The PDK used here is ASAP7 with modified .lib files: the timing, capacitance and power values were changed, while the .lef, .gds and wire RC files are unchanged. All results below are for the modified .lib, and differ from what the original PDK gives.

<file path="src/rtl/rep3_serial_tx.sv">
// rep3_serial_tx: serial transmitter sending each data bit as three identical beats with start/last frame markers
module rep3_serial_tx #(
  parameter int WIDTH = 8,
  parameter bit MSB_FIRST = 1'b1
) (
  input  logic             clk,
  input  logic             rst,
  input  logic             in_valid,
  output logic             in_ready,
  input  logic [WIDTH-1:0] in_data,
  input  logic             tx_ready,
  output logic             tx_valid,
  output logic             tx_bit,
  output logic             tx_start,
  output logic             tx_last,
  output logic             busy
);
  localparam int BW = $clog2(WIDTH);
  localparam logic [BW-1:0] LAST_IDX = BW'(WIDTH - 1);
  typedef enum logic {IDLE, SEND} state_t;
  state_t state;
  logic [WIDTH-1:0] sh, sh_n;
  logic [BW-1:0] idx, idx_n;
  logic [1:0] rep, rep_n;
  logic adv, load, wrap;
  assign wrap = rep == 2'd2;
  always_comb begin
    rep_n = wrap ? 2'd0 : rep + 2'd1;
    idx_n = wrap ? idx + 1'b1 : idx;
    sh_n = wrap ? (MSB_FIRST ? sh << 1 : sh >> 1) : sh;
  end
  assign in_ready = !rst && (state == IDLE || (state == SEND && tx_last && tx_ready));
  assign adv = tx_valid && tx_ready;
  assign load = in_valid && in_ready;
  assign busy = tx_valid;
  always_ff @(posedge clk) begin
    if (rst) begin
      state <= IDLE;
      sh <= '0;
      idx <= '0;
      rep <= '0;
      tx_valid <= 1'b0;
      tx_bit <= 1'b0;
      tx_start <= 1'b0;
      tx_last <= 1'b0;
    end else if (load) begin
      state <= SEND;
      sh <= in_data;
      idx <= '0;
      rep <= '0;
      tx_valid <= 1'b1;
      tx_bit <= MSB_FIRST ? in_data[WIDTH-1] : in_data[0];
      tx_start <= 1'b1;
      tx_last <= 1'b0;
    end else if (adv && tx_last) begin
      state <= IDLE;
      sh <= '0;
      idx <= '0;
      rep <= '0;
      tx_valid <= 1'b0;
      tx_bit <= 1'b0;
      tx_start <= 1'b0;
      tx_last <= 1'b0;
    end else if (adv) begin
      sh <= sh_n;
      idx <= idx_n;
      rep <= rep_n;
      tx_bit <= MSB_FIRST ? sh_n[WIDTH-1] : sh_n[0];
      tx_start <= 1'b0;
      tx_last <= idx_n == LAST_IDX && rep_n == 2'd2;
    end
  end
endmodule

</file>
<file path="config.mk">
export PLATFORM = asap7
export DESIGN_NAME = rep3_serial_tx
export DESIGN_NICKNAME = d
export VERILOG_FILES = /design/src/rtl/rep3_serial_tx.sv
export SDC_FILE = /design/constraint.sdc
export NUM_CORES = 1
export LEC_CHECK = 0
export ABC_AREA = 0
export BUFFER_PORTS_ARGS = -buffer_cell BUFx2_ASAP7_75t_R
export CAP_MARGIN = 5
export CORE_MARGIN = 1
export CORE_UTILIZATION = 58
export CORNER = TC
export CTS_CLUSTER_SIZE = 28
export DETAILED_ROUTE_END_ITERATION = 10
export HOLD_SLACK_MARGIN = 12.0
export PLACE_DENSITY = 0.86
export RECOVER_POWER = 50
export SYNTH_ARGS = -nofsm -noshare
export SYNTH_HDL_FRONTEND = slang
export SYNTH_SLANG_ARGS = --single-unit
export TC_NLDM_LIB_FILES = /design/modified/asap7sc7p5t_AO_RVT_TT_nldm_211120.lib /design/modified/asap7sc7p5t_INVBUF_RVT_TT_nldm_220122.lib /design/modified/asap7sc7p5t_OA_RVT_TT_nldm_211120.lib /design/modified/asap7sc7p5t_SIMPLE_RVT_TT_nldm_211120.lib /design/modified/asap7sc7p5t_SEQ_RVT_TT_nldm_220123.lib
</file>
<file path="constraint.sdc">
# times in ps, capacitances in fF
create_clock -name clk -period 427 [get_ports clk]
set_input_delay 85.4 -clock clk [delete_from_list [all_inputs] [get_ports clk]]
set_output_delay 85.4 -clock clk [all_outputs]
set_load 1 [all_outputs]
</file>
<file path="asap7_excerpts/config.mk">
# Some lines of asap7/config.mk
# The design's config.mk overrides what is set with ?=.
export DONT_USE_CELLS          = *x1p*_ASAP7* *xp*_ASAP7*
export DONT_USE_CELLS          += SDF* ICG*
export IO_PLACER_H             ?= M4
export IO_PLACER_V             ?= M5
export PLACE_DENSITY ?= 0.60
export MIN_ROUTING_LAYER       ?= M2
export MIN_CLK_ROUTING_LAYER   ?= M4
export MAX_ROUTING_LAYER       ?= M7
</file>
<file path="asap7_excerpts/tech.lef">
# Some lines of asap7/lef/asap7_tech_1x_201209.lef
LAYER M2
  TYPE ROUTING ;
  DIRECTION HORIZONTAL ;
  WIDTH 0.018 ;
  PITCH 0.045 0.036 ;
END M2
LAYER M3
  TYPE ROUTING ;
  DIRECTION VERTICAL ;
  PITCH 0.036 ;
  WIDTH 0.018 ;
END M3
LAYER M4
  TYPE ROUTING ;
  DIRECTION HORIZONTAL ;
  PITCH 0.048 ;
  WIDTH 0.024 ;
END M4
LAYER M5
  TYPE ROUTING ;
  DIRECTION VERTICAL ;
  PITCH 0.048 ;
  WIDTH 0.024 ;
END M5
LAYER M6
  TYPE ROUTING ;
  DIRECTION HORIZONTAL ;
  PITCH 0.064 ;
  WIDTH 0.032 ;
END M6
LAYER M7
  TYPE ROUTING ;
  DIRECTION VERTICAL ;
  PITCH 0.064 ;
  WIDTH 0.032 ;
  TYPE ROUTING ;
  DIRECTION VERTICAL ;
END M7
# Some lines of asap7/lef/asap7sc7p5t_28_R_1x_220121a.lef
SITE asap7sc7p5t
  CLASS CORE ;
  SIZE 0.054 BY 0.270 ;
END asap7sc7p5t
</file>
<file path="asap7_excerpts/setRC.tcl">
# Some lines of asap7/setRC.tcl
# Resistance in kohm and capacitance in fF, per um of wire. Final timing uses extracted values instead.
set_layer_rc -layer M2 -resistance 4.62311E-02 -capacitance 1.84542E-01
set_layer_rc -layer M3 -resistance 3.63251E-02 -capacitance 1.53955E-01
set_layer_rc -layer M4 -resistance 2.03083E-02 -capacitance 1.89434E-01
set_layer_rc -layer M5 -resistance 1.93005E-02 -capacitance 1.71593E-01
set_layer_rc -layer M6 -resistance 1.18619E-02 -capacitance 1.76146E-01
set_layer_rc -layer M7 -resistance 1.25311E-02 -capacitance 1.47030E-01
set_wire_rc -signal -resistance 3.23151E-02 -capacitance 1.73323E-01
set_wire_rc -clock -resistance 5.13971E-02 -capacitance 1.44549E-01
</file>
<file path="asap7_excerpts/modified/cells.lib">
/* modified .lib: these are not the original PDK's values */
/* An excerpt, not the whole library; the values are the modified ones that the flow read. It holds,
   for a selection of cell families, the type with the most instances after synthesis of the first
   run. It also covers part of the worst setup path after synthesis of the first run. Delay tables
   are given for some arcs of that path, cut to the rows and columns near its slews and loads. Where
   several tables fit an arc's edges, the slowest sets its delay; tables that set no delay on this
   path are left out. Further tables are examples, with their first few index points only. All files
   have the units and conditions of the first. Other cells, attributes and tables are omitted. */
/* /design/modified/asap7sc7p5t_AO_RVT_TT_nldm_211120.lib (modified) */
library (asap7sc7p5t_AO_RVT_TT_nldm_211120) {
  delay_model : table_lookup;
  capacitive_load_unit (1,ff);
  leakage_power_unit : "1pW";
  time_unit : "1ps";
  voltage_unit : "1V";
  input_threshold_pct_fall : 50;
  input_threshold_pct_rise : 50;
  nom_voltage : 0.7;
  output_threshold_pct_fall : 50;
  output_threshold_pct_rise : 50;
  slew_lower_threshold_pct_fall : 10;
  slew_lower_threshold_pct_rise : 10;
  slew_upper_threshold_pct_fall : 90;
  slew_upper_threshold_pct_rise : 90;
  lu_table_template (delay_template_7x7_x1) {
    variable_1 : input_net_transition;
    variable_2 : total_output_net_capacitance;
  }
  power_lut_template (power_template_7x7_x1) {
    variable_1 : input_transition_time;
    variable_2 : total_output_net_capacitance;
  }
  cell (AO32x1_ASAP7_75t_R) {
    area : 0.11664;
    leakage_power () {
      value : 116.569;
    }
    pin (Y) {
      direction : output;
      function : "(A1 * A2 * A3) + (B1 * B2)";
      timing () {
        related_pin : "A2";
        timing_sense : positive_unate;
        timing_type : combinational;
        when : "(A1 * A3 * B1 * !B2)";
        cell_rise (delay_template_7x7_x1) {
          index_1 ("20, 40");
          index_2 ("0.72, 1.44, 2.88");
          values ( \
            "30.1038, 34.4235, 41.8901", \
            "34.8805, 39.287, 46.8237" \
          );
        }
      }
      internal_power () {
        related_pin : "B2";
        when : "(!A1 * !A2 * !A3 * B1)";
        rise_power (power_template_7x7_x1) {
          index_1 ("5, 10");
          index_2 ("0.72, 1.44");
          values ( \
            "0.13869, 0.14372", \
            "0.135282, 0.140254" \
          );
        }
      }
    }
    pin (A1) {
      direction : input;
      capacitance : 0.442111;
    }
    pin (A2) {
      direction : input;
      capacitance : 0.366847;
    }
    pin (A3) {
      direction : input;
      capacitance : 0.409488;
    }
    pin (B1) {
      direction : input;
      capacitance : 0.389885;
    }
    pin (B2) {
      direction : input;
      capacitance : 0.352997;
    }
  }
}
/* /design/modified/asap7sc7p5t_INVBUF_RVT_TT_nldm_220122.lib (modified) */
library (asap7sc7p5t_INVBUF_RVT_TT_nldm_211120) {
  lu_table_template (delay_template_7x7_x1) {
    variable_1 : input_net_transition;
    variable_2 : total_output_net_capacitance;
  }
  cell (BUFx2_ASAP7_75t_R) {
    area : 0.0729;
    leakage_power () {
      value : 165.075;
    }
    pin (Y) {
      direction : output;
      function : "A";
      timing () {
        related_pin : "A";
        timing_sense : positive_unate;
        timing_type : combinational;
        cell_rise (delay_template_7x7_x1) {
          index_1 ("10, 20");
          index_2 ("1.44, 2.88");
          values ( \
            "18.1807, 21.3344", \
            "21.3194, 24.4944" \
          );
        }
      }
    }
    pin (A) {
      direction : input;
      capacitance : 0.657163;
    }
  }
  cell (INVx1_ASAP7_75t_R) {
    area : 0.04374;
    leakage_power () {
      value : 61.3906;
    }
    pin (Y) {
      direction : output;
      function : "!A";
    }
    pin (A) {
      direction : input;
      capacitance : 0.607529;
    }
  }
  cell (INVx2_ASAP7_75t_R) {
    area : 0.05832;
    pin (Y) {
      direction : output;
      function : "!A";
      timing () {
        related_pin : "A";
        timing_sense : negative_unate;
        timing_type : combinational;
        cell_fall (delay_template_7x7_x1) {
          index_1 ("5, 10");
          index_2 ("1.44, 2.88");
          values ( \
            "7.15548, 10.152", \
            "9.13716, 12.2992" \
          );
        }
      }
    }
    pin (A) {
      direction : input;
      capacitance : 1.16895;
    }
  }
}
/* /design/modified/asap7sc7p5t_OA_RVT_TT_nldm_211120.lib (modified) */
library (asap7sc7p5t_OA_RVT_TT_nldm_211120) {
  lu_table_template (delay_template_7x7_x1) {
    variable_1 : input_net_transition;
    variable_2 : total_output_net_capacitance;
  }
  cell (OA211x2_ASAP7_75t_R) {
    area : 0.11664;
    leakage_power () {
      value : 304.216;
    }
    pin (Y) {
      direction : output;
      function : "(A1 * B * C) + (A2 * B * C)";
      timing () {
        related_pin : "A1";
        timing_sense : positive_unate;
        timing_type : combinational;
        cell_rise (delay_template_7x7_x1) {
          index_1 ("5, 10");
          index_2 ("1.44, 2.88");
          values ( \
            "30.7381, 35.6299", \
            "32.3844, 37.2823" \
          );
        }
      }
    }
    pin (A1) {
      direction : input;
      capacitance : 0.419759;
    }
    pin (A2) {
      direction : input;
      capacitance : 0.444541;
    }
    pin (B) {
      direction : input;
      capacitance : 0.338678;
    }
    pin (C) {
      direction : input;
      capacitance : 0.34783;
    }
  }
}
/* /design/modified/asap7sc7p5t_SIMPLE_RVT_TT_nldm_211120.lib (modified) */
library (asap7sc7p5t_SIMPLE_RVT_TT_nldm_211120) {
  lu_table_template (delay_template_7x7_x1) {
    variable_1 : input_net_transition;
    variable_2 : total_output_net_capacitance;
  }
  power_lut_template (power_template_7x7_x1) {
    variable_1 : input_transition_time;
    variable_2 : total_output_net_capacitance;
  }
  cell (AND2x2_ASAP7_75t_R) {
    area : 0.08748;
    leakage_power () {
      value : 229.173;
    }
    pin (Y) {
      direction : output;
      function : "(A * B)";
      timing () {
        related_pin : "A";
        timing_sense : positive_unate;
        timing_type : combinational;
        cell_rise (delay_template_7x7_x1) {
          index_1 ("5, 10");
          index_2 ("1.44, 2.88");
          values ( \
            "19.033, 22.5426", \
            "20.2194, 23.7184" \
          );
        }
      }
    }
    pin (A) {
      direction : input;
      capacitance : 0.502659;
    }
    pin (B) {
      direction : input;
      capacitance : 0.547375;
    }
  }
  cell (NAND2x1_ASAP7_75t_R) {
    area : 0.08748;
    leakage_power () {
      value : 159.662;
    }
    pin (Y) {
      direction : output;
      function : "(!A) + (!B)";
      timing () {
        related_pin : "B";
        timing_sense : negative_unate;
        timing_type : combinational;
        cell_rise (delay_template_7x7_x1) {
          index_1 ("10, 20");
          index_2 ("0.72, 1.44");
          values ( \
            "15.5479, 20.148", \
            "20.3619, 25.6732" \
          );
        }
      }
      internal_power () {
        related_pin : "B";
        rise_power (power_template_7x7_x1) {
          index_1 ("5, 10");
          index_2 ("0.72, 1.44");
          values ( \
            "0.176444, 0.183463", \
            "0.169503, 0.175002" \
          );
        }
      }
    }
    pin (A) {
      direction : input;
      capacitance : 1.0892;
    }
    pin (B) {
      direction : input;
      capacitance : 1.08936;
    }
  }
  cell (OR4x2_ASAP7_75t_R) {
    area : 0.11664;
    leakage_power () {
      value : 161.745;
    }
    pin (Y) {
      direction : output;
      function : "(A) + (B) + (C) + (D)";
      timing () {
        related_pin : "D";
        timing_sense : positive_unate;
        timing_type : combinational;
        cell_fall (delay_template_7x7_x1) {
          index_1 ("5, 10, 20");
          index_2 ("1.44, 2.88, 5.76");
          values ( \
            "42.2495, 46.6303, 53.5158", \
            "43.2306, 47.6174, 54.5084", \
            "44.962, 49.3349, 56.2391" \
          );
        }
      }
    }
    pin (A) {
      direction : input;
      capacitance : 0.522942;
    }
    pin (B) {
      direction : input;
      capacitance : 0.485388;
    }
    pin (C) {
      direction : input;
      capacitance : 0.482525;
    }
    pin (D) {
      direction : input;
      capacitance : 0.497849;
    }
  }
  cell (XNOR2x2_ASAP7_75t_R) {
    area : 0.16038;
    leakage_power () {
      value : 257.825;
    }
    pin (Y) {
      direction : output;
      function : "(A * B) + (!A * !B)";
      timing () {
        related_pin : "A";
        timing_sense : positive_unate;
        timing_type : combinational;
        when : "B";
        cell_rise (delay_template_7x7_x1) {
          index_1 ("5, 10");
          index_2 ("1.44, 2.88");
          values ( \
            "35.0802, 41.0005", \
            "36.9299, 42.8494" \
          );
        }
      }
    }
    pin (A) {
      direction : input;
      capacitance : 0.81703;
    }
    pin (B) {
      direction : input;
      capacitance : 0.789892;
    }
  }
}
/* /design/modified/asap7sc7p5t_SEQ_RVT_TT_nldm_220123.lib (modified) */
library (asap7sc7p5t_SEQ_RVT_TT_nldm_220123) {
  lu_table_template (delay_template_7x7) {
    variable_1 : input_net_transition;
    variable_2 : total_output_net_capacitance;
  }
  power_lut_template (passive_power_template_7x1) {
    variable_1 : input_transition_time;
  }
  cell (DFFHQNx1_ASAP7_75t_R) {
    area : 0.2916;
    leakage_power () {
      value : 225.142;
    }
    pin (QN) {
      direction : output;
      function : "IQN";
      timing () {
        related_pin : "CLK";
        timing_sense : non_unate;
        timing_type : rising_edge;
        cell_rise (delay_template_7x7) {
          index_1 ("5, 10");
          index_2 ("0.72, 1.44");
          values ( \
            "50.1676, 55.3816", \
            "52.0141, 57.234" \
          );
        }
      }
    }
    pin (CLK) {
      direction : input;
      capacitance : 0.574431;
      internal_power () {
        when : "(!D * !QN)";
        fall_power (passive_power_template_7x1) {
          index_1 ("5, 10");
          values ( \
            "0.998476, 0.992505" \
          );
        }
      }
    }
    pin (D) {
      direction : input;
      capacitance : 0.676175;
    }
    ff (IQN,IQNN) {
      clocked_on : "CLK";
      next_state : "!D";
    }
  }
}
</file>
(results with the modified .lib)
* Cells and area after synthesis of the first run, for the excerpt's cell types *
instances and area
  cell                           count  total area (um^2)
  DFFHQNx1                       16     4.666
  NAND2x1                        16     1.400
  BUFx2                          11     0.802
  AO32x1                         8      0.933
  AND2x2                         6      0.525
  INVx1                          5      0.219
  OA211x2                        3      0.350
  INVx2                          3      0.175
  XNOR2x2                        1      0.160
  OR4x2                          1      0.117
  types not in the excerpt (15)  22     2.406
  all cells                      92     11.751

* Slew, load and delay along the worst setup path after synthesis of the first run *
No wires, ideal clock.

start of the path
  path type = input -> register
  input arrival = 85.4 ps

arc by arc
  cell     arc    edges       input slew (ps)  load capacitance (fF)  cell delay (ps)
  INVx2    A->Y   rise->fall  0.0              0.50                   3.3
  OR4x2    D->Y   fall->fall  2.3              3.39                   47.3
  BUFx6f   A->Y   fall->fall  23.1             8.72                   25.3
  NAND2x1  B->Y   fall->rise  14.2             0.37                   15.2
  AO32x1   A2->Y  rise->rise  24.7             0.66                   30.8
  BUFx2    A->Y   rise->rise  15.4             0.68                   18.2

end of the path
  arrival time = 225.6 ps
  data required time = 410.6 ps
  slack = 185.0 ps

(results with the modified .lib)
==> flow_metrics.tcl, run 1 <==
set metrics [dict create \
    leakage_nw 14.1 \
    power.share.sequential_pct 68.0 \
    status "complete, no violations" \
    hp-class "input port to flip-flop" \
    drtPass1Iterations 2 \
    relSlewSlack_pct 59.1 \
    final_cells 131 \
    worstPathMaxFanout 5 \
    netlist_area_um2 11.8 \
    cts_sinks 16 \
    pwr-share-comb_pct 10.0 \
    dp_worst_setup_slack_ps 134 \
    dieArea_um2 42.3 \
    ys_warn_count 1 \
    gp_congestion 0.490 \
    dpl_cell_area_um2 12.8 \
    final_area_um2 13.0 \
    p_int_uw 98.8 \
    endpoint_kind "output port" \
    viasPerCell 5.95 \
    h-tree-depth 1 \
    wirelength_um 172 \
    dieHeight_um 6.50 \
    fillers 106 \
    synth_seq_area_share_pct 39.7 \
    syn-num-nets 104 \
    grt_pass1_vias 718 \
    holdPathEnd "state" \
    final_net_count 112 \
    vdd_drop_max_mv 2.50 \
    pin_count 18 \
    clockBufferDepth 2 \
    clkSlewWorstSetupHoldPaths_ps 31 \
    area_growth_pct 10.3 \
    cts_root_buf "BUFx2" \
    ys_ff_latch 16 \
    crit_buf_inv 1 \
    io_buffer_count 17 \
    rsz0062_at_grt "false" \
    rrSetupSlack_ps 129 \
    dp_cells 127 \
    postRouteAntennaNets 0 \
    holdPathStages 2 \
    cts_hold_buf 0 \
    start_util_pct 61.4 \
    hold_start "rst" \
    cts_resized 0 \
    cts_tree "done" \
    cts-buffers-inserted 3 \
    reg2reg_from "state" \
    crit_required_ps 342 \
    start_kind "flip-flop" \
    synthCells 92 \
    clkLatencyLatePin_ps 45 \
    initialDrtViolationCount 29 \
    die_w_um 6.50 \
    arrival_ps 225 \
    mostFrequentLayoutCells "BUFx2, NAND2x1, DFFHQNx1" \
    setup_viol 0 \
    path_class "flip-flop to output port" \
    tightest_slew_ps 131 \
    hold_violations 0 \
    diodes 0 \
    vias 779 \
    r2r_cells 4 \
    post-dp-hpwl_um 130 \
    rows 16 \
    p_per_area_nw_per_um2 9440 \
    fin_ws_ps 116 \
    coreArea_um2 19.1 \
    drc 0 \
    final_common_cell "BUFx2" \
    max_cap_viol_count 0 \
    routedWlPerCell_um 1.31 \
    max_stage_delay_ps 86 \
    clkPwrFrac_pct 22.0 \
    avgSynthCellArea_um2 0.128 \
    cpLargestDelayFamily "flip-flops" \
    synth_cell_type_count 25 \
    grt_pass1_wl_um 296 \
    cp_slowest_cell "DFFHQNx1" \
    period_share_pct 72.7 \
    fin_worst_skew_ps 3.45 \
    cp_cell_sequence "AO21x1 > AND2x2 > BUFx2" \
    grt_max_degree 14 \
    grt_remaining_overflow 0 \
    drive_above_1_share_pct 40.4 \
    p_total_uw 122 \
    r2r_end "idx[1]" \
    timing.fmax_mhz 3220 \
    drv_slew 0 \
    period_minus_slack_ps 311 \
    postCtsSetupRepairBufs 0 \
    switchingPower_uw 23.5 \
    p_sw_share_pct 19.2 \
    tns_ps 0 \
    grt_util_all_layers_pct 5.55 \
]
[through the flow]
step                      hold slack, ps  util, %
after CTS                           47.9     68.2
after global placement              72.3     66.8
after floorplan                     69.8        -
after global routing                46.7     67.8
final                               48.3     67.8
after detailed placement            73.9     66.8
[final cells by class]
class                           instances  area (um2)  share of cell area, %
Sequential cell                        16        4.67                   36.0
Inverter                                9       0.481                   3.71
Clock inverter                          1      0.0583                  0.450
Clock buffer                            3       0.219                   1.69
Multi-Input combinational cell         53        5.37                   41.4
Tap cell                               32       0.933                   7.20
Timing Repair Buffer                   17        1.24                   9.56
[power groups by stage]
stage | clock, mW | combinational, mW | sequential, mW
finish | 0.0269 | 0.0122 | 0.0832
detailed placement | 0 | 0.0124 | 0.0866
global placement | 0 | 0.0124 | 0.0865
floorplan | 0 | 0.0104 | 0.0864
CTS | 0.0274 | 0.0125 | 0.0832
global route | 0.0286 | 0.0129 | 0.0833
[cell usage after synthesis]
cell type	count	area [um2]
BUFx6f	1	0.146
INVx1	5	0.219
AOI21x1	2	0.233
INVx5	1	0.102
AOI221x1	1	0.204
OAI21x1	2	0.233
OA21x2	3	0.306
AO32x1	8	0.933
XNOR2x2	1	0.160
BUFx2	11	0.802
AND2x2	6	0.525
OR4x1	1	0.102
AND3x1	4	0.350
AND2x4	1	0.146
AO21x1	1	0.0875
DFFHQNx1	16	4.67
OR3x1	1	0.0875
OR2x2	1	0.0875
OR4x2	1	0.117
AND4x2	1	0.117
NAND2x1	16	1.40
BUFx3	1	0.0875
INVx2	3	0.175
OA211x2	3	0.350
BUFx4f	1	0.117
[worst max-delay path by stage]
stage | start | endpoint | slack (ps) | cells past startpoint
final | state | in_ready | 116 | 3
after floorplan | tx_ready | sh[5] | 185 | 6
after global placement | tx_ready | idx[1] | 136 | 4
after detailed placement | tx_ready | idx[1] | 134 | 4
after CTS | state | in_ready | 116 | 3
after global routing | state | in_ready | 109 | 3
[state kept, by name, indices dropped and copies added (netlist names)]
signal,cells
idx,3
rep,2
sh,7
state,1
tx_bit,1
tx_last,1
tx_start,1
[cells by family after synthesis]
group	share of synthesized area [%]
and+or+nand+nor	24.9
xor gates and xnor gates	1.36
DFF	39.7
buffers and inverters	14.0
AOI/OAI and AO/OA	20.0
[per-layer routing]
metal | wire length [um] | part of all wire, % | track usage, % | vias to the layer above
M7 | 0 | 0 | 0 | -
M5 | 14 | 8.1 | 4.00 | 0
M3 | 81 | 47 | 9.73 | 51
M4 | 12 | 7.0 | 1.80 | 20
M2 | 63 | 37 | 12.1 | 390
M6 | 0 | 0 | 0 | 0
M1 | - | - | - | 318
[worst reg2reg max path: stages (launching register included)]
cell	delay (ps)
DFFHQNx1	86
INVx5	23
AND2x2	29
AOI221x1	66
OA211x2	92
Note: power is estimated with default switching activity, not from simulation.
==> inputs of run 2 (changes only) <==
- ABC_AREA: 0 -> 1
- CORE_UTILIZATION: 58 -> 50
- PLACE_DENSITY: 0.86 -> 0.78
- clock period: 427 -> 260 ps (I/O delays scaled with it)
(results with the modified .lib)
==> flow_metrics.tcl, run 2 <==
set metrics [dict create \
    status "complete, no violations" \
    p_sw_share_pct 21.2 \
    cts-buffers-inserted 3 \
    drc 0 \
    top_register "sh" \
    clockBufferDepth 2 \
    dp_worst_setup_slack_ps 6.11 \
    clkLatencyLatePin_ps 45 \
    start_kind "flip-flop" \
    ys_ff_latch 16 \
    top_layer_used "M5" \
    drive_above_1_share_pct 27.5 \
    post-dp-hpwl_um 184 \
    final_net_count 151 \
    worstPathMaxFanout 3 \
    drv_slew 0 \
    hp-class "input port to flip-flop" \
    synthFlopType "DFFHQNx1" \
    final_common_cell "INVx1" \
    synth_cell_type_count 22 \
    synth_seq_area_share_pct 35.0 \
    fin_worst_skew_ps 3.95 \
    grt_util_all_layers_pct 6.09 \
    clkSlewWorstSetupHoldPaths_ps 33 \
    vias 981 \
    leakage_nw 17.3 \
    dieHeight_um 7.16 \
    endpoint_kind "output port" \
    pin_count 18 \
    top_regs "sh: 7 flops, idx: 3 flops, rep: 2 flops" \
    diodes 0 \
    p_per_area_nw_per_um2 12800 \
    coreArea_um2 24.9 \
    arrival_ps 202 \
    max_cap_viol_count 0 \
    power.share.sequential_pct 64.0 \
    grt_pass1_wl_um 393 \
    synth_top_area_cell "DFFHQNx1" \
    ys_warn_count 1 \
    tightest_slew_ps 87.2 \
    period_share_pct 97.8 \
    clkPwrFrac_pct 21.5 \
    cts_tree "done" \
    yosysTopAreaCellShare_pct 35.0 \
    path_class "flip-flop to output port" \
    wl_m3_um 103 \
    dieArea_um2 51.3 \
    wirelength_um 223 \
    area_growth_pct 22.0 \
    wl_m2_um 86 \
    m4_length_um 25 \
    drtPass1Iterations 2 \
    largest_reg_flops 7 \
    cts_hold_buf 0 \
    viasPerCell 5.64 \
    switchingPower_uw 44.1 \
    die_w_um 7.16 \
    crit_required_ps 208 \
    yosysMostFrequentCell "INVx1" \
    netlist_area_um2 13.3 \
    relSlewSlack_pct 72.7 \
    mostFrequentLayoutCells "INVx1, BUFx2, AOI21x1" \
    setup_viol 0 \
    synth_commonest_cells "INVx1, AOI21x1, DFFHQNx1, AND3x1, NAND2x1" \
    dpl_cell_area_um2 15.9 \
    tns_ps 0 \
    cts_sinks 16 \
    syn-num-nets 126 \
    start_util_pct 53.4 \
    timing.fmax_mhz 3930 \
    grt_pass1_vias 959 \
    h-tree-depth 1 \
    dp_cells 169 \
    routedWlPerCell_um 1.28 \
    initialDrtViolationCount 23 \
    final_area_um2 16.3 \
    fin_ws_ps 5.83 \
    final_cells 174 \
    postRouteAntennaNets 0 \
    gp_congestion 0.490 \
    grt_remaining_overflow 0 \
    period_minus_slack_ps 254 \
    pwr-share-comb_pct 14.5 \
    synth-async-reset-ratio_pct 0 \
    synthCells 114 \
    p_int_uw 164 \
    rsz0062_at_grt "true" \
    cts_root_buf "BUFx2" \
    hold_violations 0 \
    synthTopCellsByArea "DFFHQNx1, AOI21x1, AND3x1" \
    io_buffer_count 17 \
    vdd_drop_max_mv 5.86 \
    rows 18 \
    avgSynthCellArea_um2 0.117 \
    grt_max_degree 13 \
]
-- run 2: per-stage QoR --
step | total power, mW | hold WS [ps] | utilization (%)
floorplan | 0.159 | 67.1 | -
global placement | 0.168 | 69.1 | 63.6
detailed placement | 0.168 | 70.3 | 63.6
CTS | 0.208 | 34.0 | 65.1
global route | 0.212 | 34.1 | 65.2
finish | 0.208 | 34.0 | 65.2
-- run 2: worst paths after layout --
check                           startpoint  endpoint  slack (ps)  cells past startpoint
worst max-delay path               tx_last  in_ready           6                      4
worst min-delay path            in_data[0]     sh[0]          34                      3
worst max register to register     tx_last    idx[1]          17                      7
worst min register to register       sh[0]     sh[0]          70                      2
-- run 2: final cells by class --
type	instances	area (um2)
timing repair buffer	25	1.94
clock inverter	1	0.0583
sequential	16	4.67
fill	158	8.68
multi-input combinational	71	7.30
inverter	22	1.02
tap	36	1.05
clock buffer	3	0.219
-- run 2: kinds of logic (layout without fill, tap and decap cells) --
logic type,count (synthesis),after routing,share of synthesized area [%]
compound gates,25,25,21.1
xor+xnor,1,1,1.20
buf+inv,27,51,10.6
flops,16,16,35.0
simple gates,45,45,32.1
-- run 2: timing repair --
action                     4_1_cts  5_1_grt
pin swaps                        1        1
setup buffers                    1        0
gates resized for setup          0        2
setup endpoints to repair        1        5
-- run 2: power groups by stage --
stage / clock network [mW] / logic, mW / registers, mW
after floorplan: 0 / 0.0211 / 0.138
after global placement: 0 / 0.0295 / 0.138
after detailed placement: 0 / 0.0298 / 0.138
after CTS: 0.0448 / 0.0304 / 0.133
after global routing: 0.0472 / 0.0317 / 0.133
final: 0.0447 / 0.0302 / 0.133
-- run 2: worst max-delay path, stage by stage (launching register included) --
cell      delay, ps
DFFHQNx1         77
INVx5            15
AOI21x1          25
NOR2x2           19
BUFx3            21
-- run 2: routing by layer --
metal	track usage, %	vias up
M7	0	-
M6	0	0
M5	2.87	0
M4	2.56	9
M3	11.9	48
M2	12.5	501
M1	-	423
==> inputs of run 3 (changes only) <==
- CTS_BUF_LIST: unset -> BUFx16f_ASAP7_75t_R
(results with the modified .lib)
==> flow_metrics.tcl, run 3 (synthesis gave the netlist of run 2 again) <==
set metrics [dict create \
    max_cap_viol_count 0 \
    drc 0 \
    clkPwrFrac_pct 46.4 \
    final_net_count 150 \
    grt_pass1_vias 973 \
    initialDrtViolationCount 9 \
    clkLatencyLatePin_ps 35 \
    postCtsSetupRepairBufs 0 \
    leakage_nw 18.8 \
    p_per_area_nw_per_um2 18200 \
    diodes 0 \
    largest_reg_flops 7 \
    dpl_cell_area_um2 15.9 \
    dieHeight_um 7.16 \
    top_register "sh" \
    mostFrequentLayoutCells "INVx1, AOI21x1, BUFx2" \
    switchingPower_uw 52.4 \
    crit_path_frequent_cell "AOI21x1" \
    grt_remaining_overflow 0 \
    hp-class "input port to flip-flop" \
    clkSlewWorstSetupHoldPaths_ps 9 \
    period_minus_slack_ps 247 \
    whs_ps 50.6 \
    hold_violations 0 \
    postRouteAntennaNets 0 \
    rsz0062_at_grt "false" \
    drv_slew 0 \
    start_kind "flip-flop" \
    fin_worst_skew_ps 1.54 \
    setup_viol 0 \
    power.share.sequential_pct 44.0 \
    p_int_uw 256 \
    tightest_slew_ps 90.0 \
    pin_count 18 \
    cts_root_buf "BUFx16f" \
    clockBufferDepth 2 \
    pwr-share-comb_pct 9.7 \
    fin_ws_ps 13.4 \
    cts_sinks 16 \
    area_growth_pct 27.1 \
    vias 969 \
    path_class "flip-flop to flip-flop" \
    p_sw_share_pct 17.0 \
    die_w_um 7.16 \
    viasPerCell 5.60 \
    h-tree-depth 1 \
    grt_pass1_wl_um 401 \
    drtPass1Iterations 2 \
    cts_tree "done" \
    start_util_pct 53.4 \
    arrival_ps 265 \
    cp_slowest_cell "DFFHQNx1" \
    grt_util_all_layers_pct 6.29 \
    routedWlPerCell_um 1.32 \
    grt_max_degree 13 \
    coreArea_um2 24.9 \
    max_stage_delay_ps 70 \
    period_share_pct 94.8 \
    gp_congestion 0.490 \
    worstPathMaxFanout 7 \
    timing.fmax_mhz 4060 \
    drive_above_1_share_pct 27.7 \
    top_regs "sh: 7 flops, idx: 3 flops, rep: 2 flops" \
    final_area_um2 16.9 \
    cp_cell_sequence "INVx5 > AOI21x1 > NOR2x2 > AOI21x1 > BUFx3 > NAND2x1 > AOI21x1" \
    dieArea_um2 51.3 \
    endpoint_kind "flip-flop" \
    status "complete, no violations" \
    io_buffer_count 17 \
    rows 18 \
    wirelength_um 229 \
    final_common_cell "INVx1" \
    vdd_drop_max_mv 10.0 \
    dp_worst_setup_slack_ps 6.11 \
    crit_required_ps 279 \
    relSlewSlack_pct 71.9 \
    post-dp-hpwl_um 184 \
    cts-buffers-inserted 3 \
]
==> run 3: cell count changes in the layout (fill, tap and decap cells not counted) <==
cell     delta
BUFx16f     +3
BUFx2       -3
INVx3       +1
BUFx3       -1
INVx1       -1
==> run 3: path summary, 6_finish.rpt <==
kind,startpoint,end,slack [ps],depth (start not counted)
max reg2reg,tx_last,sh[4],13,7
min,in_data[0],sh[0],51,3
min reg2reg,sh[0],sh[0],70,2
max,tx_last,sh[4],13,7
==> run 3: layout make-up <==
type,instances,area [um2]
Timing Repair Buffer,24,1.85
Multi-Input combinational cell,71,7.30
Sequential cell,16,4.67
Clock buffer,3,0.962
Inverter,22,1.05
Clock inverter,1,0.0583
Tap cell,36,1.05
Fill cell,153,7.99
==> run 3: power by group through the flow <==
stage	clock network (mW)	registers, mW	logic, mW
CTS	0.144	0.136	0.0299
global placement	0	0.138	0.0295
finish	0.143	0.136	0.0299
detailed placement	0	0.138	0.0298
floorplan	0	0.138	0.0211
global route	0.147	0.136	0.0313
==> run 3: what timing repair did <==
item                                    4_1_cts  5_1_grt
hold buffers                                  0        0
gates resized for setup                       0        1
endpoints found under the setup margin        0        1
==> run 3: metal layers <==
metal  GRT usage (%)  vias up  wire (um)
M5              2.87        0          8
M1                 -      421          -
M2              12.4      497         86
M4              3.06       10         27
M6                 0        0          0
M7                 0        -          0
M3              12.5       41        108
==> run 3: worst max-delay path, delay by kind of cell, from the launching register on <==
family,cells,cell delay [ps]
buffers and inverters,2,46
AND/OR/NAND/NOR,2,41
flip-flops,1,70
AO/OA/AOI/OAI,3,70
==> run 3: through the flow <==
stage	TNS [ps]	std cells	util [%]	power, mW
2_1_floorplan	-27.5	114	-	0.159
3_3_place_gp	0	169	63.6	0.168
3_5_place_dp	0	169	63.6	0.168
4_1_cts	0	173	67.7	0.310
5_1_grt	0	173	68.0	0.314
6_report	0	173	68.0	0.309
